===== config.mk =====
export PLATFORM = asap7
export DESIGN_NAME = div32x32
export DESIGN_NICKNAME = d
export VERILOG_FILES = /design/src/rtl/div_pkg.sv /design/src/rtl/div_step.sv /design/src/rtl/div32x32.sv
export SDC_FILE = /design/constraint.sdc
export NUM_CORES = 1
export LEC_CHECK = 0
export ABC_AREA = 1
export BUFFER_PORTS_ARGS = -buffer_cell BUFx2_ASAP7_75t_R
export CAP_MARGIN = 20
export CORE_MARGIN = 1
export CORE_UTILIZATION = 56
export CORNER = WC
export CTS_CLUSTER_DIAMETER = 5
export DETAILED_ROUTE_END_ITERATION = 10
export MAX_ROUTING_LAYER = M5
export PLACE_DENSITY = 0.9
export SLEW_MARGIN = 20
export SYNTH_ARGS = -nofsm -noshare
export SYNTH_HDL_FRONTEND = slang
export SYNTH_HIERARCHICAL = 1
export SYNTH_MINIMUM_KEEP_SIZE = 0
export SYNTH_SLANG_ARGS = --single-unit

===== constraint.sdc =====
# times in ps, capacitances in fF
create_clock -name clk -period 930 [get_ports clk]
set_input_delay 46.5 -clock clk [delete_from_list [all_inputs] [get_ports clk]]
set_output_delay 46.5 -clock clk [all_outputs]
set_load 3 [all_outputs]

===== src/rtl/div_pkg.sv =====
// Shared types and constants for the sequential restoring divider.
package div_pkg;

  localparam int DIV_WIDTH = 32;
  localparam int DIV_STEPS = 32;

  typedef enum logic {IDLE, RUN} div_state_t;

endpackage


===== src/rtl/div_step.sv =====
// One restoring-division step: shift in the next dividend bit, subtract the divisor if it fits.
module div_step #(
  parameter int WIDTH = 32
) (
  input  logic [WIDTH:0]   rem_i,
  input  logic             bit_i,
  input  logic [WIDTH-1:0] div_i,
  output logic [WIDTH:0]   rem_o,
  output logic             q_o
);

  logic [WIDTH:0] shifted;
  logic [WIDTH:0] diff;

  always_comb begin
    shifted = {rem_i[WIDTH-1:0], bit_i};
    diff    = shifted - {1'b0, div_i};
    q_o     = (shifted >= {1'b0, div_i});
    rem_o   = q_o ? diff : shifted;
  end

endmodule


===== src/rtl/div32x32.sv =====
// Sequential unsigned divider: one quotient bit per clock, results 32 clocks after start is taken.
module div32x32
  import div_pkg::*;
#(
  parameter int WIDTH = DIV_WIDTH
) (
  input  logic             clk,
  input  logic             reset,
  input  logic             start,
  input  logic [WIDTH-1:0] a,
  input  logic [WIDTH-1:0] b,
  output logic             busy,
  output logic             done,
  output logic [WIDTH-1:0] quotient,
  output logic [WIDTH-1:0] remainder
);

  // Handshake: start is taken only in IDLE (busy=0); a and b are captured on that edge.
  // busy stays high for the whole run, done pulses one cycle when quotient/remainder update.

  localparam int CW = $clog2(WIDTH);
  localparam logic [CW-1:0] LAST_STEP = CW'(WIDTH - 1);

  div_state_t       state_q, state_d;
  logic [CW-1:0]    cnt_q, cnt_d;
  logic [WIDTH-1:0] div_q, div_d;
  logic [WIDTH-1:0] dq_q, dq_d;
  logic [WIDTH:0]   r_q, r_d;
  logic [WIDTH-1:0] quo_q, quo_d;
  logic [WIDTH-1:0] rem_q, rem_d;
  logic             busy_q, busy_d;
  logic             done_q, done_d;

  logic [WIDTH:0]   step_rem;
  logic             step_bit;

  div_step #(.WIDTH(WIDTH)) u_step (
    .rem_i (r_q),
    .bit_i (dq_q[WIDTH-1]),
    .div_i (div_q),
    .rem_o (step_rem),
    .q_o   (step_bit)
  );

  always_comb begin
    state_d = state_q;
    cnt_d   = cnt_q;
    div_d   = div_q;
    dq_d    = dq_q;
    r_d     = r_q;
    quo_d   = quo_q;
    rem_d   = rem_q;
    done_d  = 1'b0;
    case (state_q)
      IDLE: begin
        if (start) begin
          state_d = RUN;
          div_d   = b;
          dq_d    = a;
          r_d     = '0;
          cnt_d   = '0;
        end
      end
      RUN: begin
        r_d   = step_rem;
        dq_d  = {dq_q[WIDTH-2:0], step_bit};
        cnt_d = cnt_q + 1'b1;
        // Final step writes the visible results directly from the step outputs.
        if (cnt_q == LAST_STEP) begin
          state_d = IDLE;
          quo_d   = {dq_q[WIDTH-2:0], step_bit};
          rem_d   = step_rem[WIDTH-1:0];
          done_d  = 1'b1;
        end
      end
      default: state_d = IDLE;
    endcase
    busy_d = (state_d == RUN);
  end

  always_ff @(posedge clk) begin
    if (reset) begin
      state_q <= IDLE;
      cnt_q   <= '0;
      div_q   <= '0;
      dq_q    <= '0;
      r_q     <= '0;
      quo_q   <= '0;
      rem_q   <= '0;
      busy_q  <= 1'b0;
      done_q  <= 1'b0;
    end else begin
      state_q <= state_d;
      cnt_q   <= cnt_d;
      div_q   <= div_d;
      dq_q    <= dq_d;
      r_q     <= r_d;
      quo_q   <= quo_d;
      rem_q   <= rem_d;
      busy_q  <= busy_d;
      done_q  <= done_d;
    end
  end

  assign busy      = busy_q;
  assign done      = done_q;
  assign quotient  = quo_q;
  assign remainder = rem_q;

endmodule

### Yosys cells after proc, flatten, opt, wreduce, memory -nomap -nowiden

Cells that the tools add are included.

* memory bits (writable): 0
* output and inout bits: 66
* word-level logic and storage cells: 28
* input port bits: 67
* register bits after elaboration: 167
* memories: 0
* bits in latches: 0
* ROM bits: 0

* bitwise gates (word level): 1
* $add $sub $neg: 2
* multiply operators: 0
* muxes and demuxes: 11
* shift operators: 0
* div/mod/pow operators: 0
* magnitude comparators: 1
* eq/ne operators: 2
* reductions and logical operators: 3

Operators by type and width (number)
* 32-bit one-hot mux with 2 select lines: 2
* 32-bit 2-to-1 mux: 3
* 33-bit by 32-bit >= comparator with 1-bit output: 1
* 32-bit subtractor: 1
* 5-bit one-hot mux with 2 select lines: 1
* 5-bit by 1-bit adder with 5-bit output (second input constant): 1
* 5-bit == test (second input constant): 1
* 5-bit 2-to-1 mux: 1
* 2-bit AND reduction: 2
* 1-bit 2-to-1 mux: 3
* 2-bit != test (second input constant): 1
* 1-bit one-hot mux with 2 select lines: 1
* 2-bit OR reduction: 1
* 1-bit inverter: 1

### Longest topological paths before layout

* depth in word-level cells: 3
* depth in mapped cells: 15
* gate-level depth less buffers: 15

### Cells and area by module

Netlist, hierarchy kept.

By module, submodules not included
* div32x32: cells an instance 797, area an instance 110.852 um^2, instances 1
* div_step: cells an instance 571, area an instance 59.778 um^2, instances 1

### Least setup slack after synthesis

No wires, ideal clock.

* path kind: reg-to-reg
* from: reg div_q[0]
* to: reg r_q[20]
* data required time: 901.9 ps
* stages on the path, launching flop included: 14
* arrival time: 591.0 ps
* slack: 310.9 ps
* library setup time: 28.1 ps
* clock period less this slack: 619.1 ps
* path buffers: 1
* cell sequence: DFFHQNx1 > INVx1 > INVx1 > NOR2x1 > FAx1 > AOI21x1 > OAI21x1 > AOI21x1 > OAI21x1 > NOR2x2 > BUFx6f > OAI21x1 > AO22x1 > AND2x2

* longest elaborated chain between the ends: 3

RTL lines
* from (decl): line div32x32.sv:26 `logic [WIDTH-1:0] div_q, div_d;`
* from (signal assigned): line div32x32.sv:95 `div_q <= div_d;`
* 32-bit subtractor or 33-bit by 32-bit >= comparator with 1-bit output (tied branches): line div_step.sv:17, div_step.sv:18
* 32-bit 2-to-1 mux (*): line div_step.sv:19 `rem_o = q_o ? diff : shifted;`
* net step_rem[20]: line div32x32.sv:34 `logic [WIDTH:0] step_rem;`
* 32-bit one-hot mux with 2 select lines (*): line div32x32.sv:54 `case (state_q)`
* to (signal assigned): line div32x32.sv:97 `r_q <= r_d;`
* to (decl): line div32x32.sv:28 `logic [WIDTH:0] r_q, r_d;`

Mark *: on every way through the listed nets, which the timed path passes. The rest lies on a longest branch.
A chain may end at the register's enable or synchronous reset.

### Worst setup path in the final report

* from: reg r_q[15]
* to: reg r_q[22]

* longest elaborated chain between the ends: 3

RTL lines (line)
* 32-bit subtractor or 33-bit by 32-bit >= comparator with 1-bit output (tied branches): div_step.sv:17, div_step.sv:18
* 32-bit 2-to-1 mux (*): div_step.sv:19
* net step_rem[22]: div32x32.sv:34
* 32-bit one-hot mux with 2 select lines (*): div32x32.sv:54

Marked as above.

==> reports/qor.yml <==
status:
  outcome: "finished clean"
clock_network:
  clk_pin_slew_worst_paths_ps: 27
  cts_setup_buffers: 0
  clockBufferDepth: 2
  numCtsBuffers: 17
  root_buffer: "BUFx4"
  clkLatencyLatePin_ps: 131
  cts_sinks: 167
  cts_tree: "built"
  htree_levels: 4
synth:
  syn_area_sq_um: 170
  syn_avg_cell_area_sq_um: 0.125
  syn-num-nets: 1431
  yosysWarningCount: 33
  postSynthCellCount: 1363
grt:
  grt_overflow_total: 0
  grt_use_m4: 0.0289
  grt_pass1_vias: 11629
  grt.total_usage: 0.146
  grt_pass1_wl_um: 5590
  grt_util_m2: 0.242
  busiest_layer: "M3"
  grt_use_m3: 0.246
  grt_max_degree: 59
timing:
  worstMarginPinSlew_ps: 237
  hold_ws_ps: 6.60
  finalSetupViolations: 0
  period_share: 0.791
  fin_crit_ps: 736
  rsz0062_at_grt: "no"
  fin_skew_ps: 10.6
  finalHoldViolations: 0
  slew_violations: 0
  max_freq_mhz: 1360
  finalSetupTns_ps: 0
  slew_headroom: 0.260
  fin_ws_ps: 194
route:
  wirelength_um: 3480
  ant_nets: 0
  drt_iter0_drc: 202
  vias_per_cell: 6.82
  drc: 0
  via_count: 12050
  dr.pass1.iters: 4
  wl_per_cell_um: 1.97
layout:
  register_area_sq_um: 48.7
  synthToLayoutAreaGrowth_pct: 15.7
  drive_above_1_share: 0.370
  final_common_cell: "BUFx2"
  diodes: 0
  instances_no_fill: 1767
  multiInputGateArea_sq_um: 102
  mostFrequentLayoutCells: "BUFx2 (300), INVx1 (261), OAI21x1 (171), DFFHQNx1 (166), NAND2x1 (110)"
  final_nets: 1694
  utilization: 0.655
  nFillCells: 1378
die:
  die_y_um: 19.4
  die_x_um: 19.4
  num_io_pins: 133
  dieArea_sq_um: 377
  initial_core_util: 0.566
  rows: 64
  coreArea_sq_um: 300
place:
  placedCellCount: 1573
  place_hpwl_um: 2470
  io_buffers: 132
  place_ws_ps: 209
  globalplace.congestion: 0.727
setup_path:
  critPathLaunchType: "register"
  crit_path_max_fanout: 24
  required_ps: 1036
  critPathCaptureType: "register"
  critPathKind: "reg2reg"
  crit_arrival_ps: 842
flow_run:
  drv_cap: 0
pwr:
  power.share.clock: 0.313
  power.switching_w: 0.000189
  intPower_w: 0.000334
  p_per_area_mw_per_mm2: 2670
  ir_drop_mv: 1.70
  p_leak_nw: 2570
  combPwrFrac: 0.345
  switching_share: 0.360
  pwr-share-seq: 0.342
worst_hold_path:
  hold_path_class: "in2reg"
==> state kept, by name, indices dropped and copies added, names as in the netlist <==
register / count
quotient: 32
r_q: 32
remainder: 32
cnt_q: 5
done: 1
busy: 1
dq_q: 32
div_q: 32
==> routing by layer <==
metal,vias to the layer above,routed length [um]
M5,0,83
M6,0,0
M2,6485,1240
M4,93,321
M7,-,0
M3,647,1840
M1,4825,-
==> worst max-delay path, cell delays in order, from the launching register on <==
cell and delay, ps:
DFFHQNx1 77, INVx1 50, XNOR2x2 77, NAND2x2 23
NOR2x1 31, NAND2x1 35, INVx2 20, AND2x2 38
INVx2 13, OAI21x1 24, NOR2x2 55, BUFx5 95
NAND2x1 30, NAND2x1 43, AO22x1 46, AND2x2 30
==> area by class of cell <==
type,instances,share of cell area
clock buffers,22,0.0236
clock inverters,10,0.0135
inverters,269,0.0606
multi-input cells,862,0.519
flip-flops and latches,167,0.248
well taps,128,0.0190
repair buffers,309,0.117
==> power by group through the flow <==
stage	logic [W]	clock network, W	registers, W
finish	0.000181	0.000164	0.000180
global route	0.000189	0.000170	0.000180
CTS	0.000179	0.000165	0.000180
detailed placement	0.000170	0	0.000186
global placement	0.000168	0	0.000186
floorplan	0.000157	0	0.000185
==> metrics by stage <==
stage | area [sq um] | power, W
finish | 197 | 0.000525
global route | 197 | 0.000539
CTS | 195 | 0.000524
detailed placement | 178 | 0.000356
global placement | 177 | 0.000354
floorplan | 170 | 0.000342
==> final timing paths <==
path	start	end	slack [ps]	depth (start not counted)
worst max-delay path	r_q[15]	r_q[22]	194	15
worst min-delay path	b[28]	div_q[28]	7	4
worst max register to register	r_q[15]	r_q[22]	194	15
worst min register to register	remainder[15]	remainder[15]	76	1
==> repair_timing <==
action,4_1_cts,5_1_grt
endpoints found under the hold margin,64,20
hold buffers,142,20
gates resized for setup,0,0
Note: power is estimated with default switching activity, not from simulation.
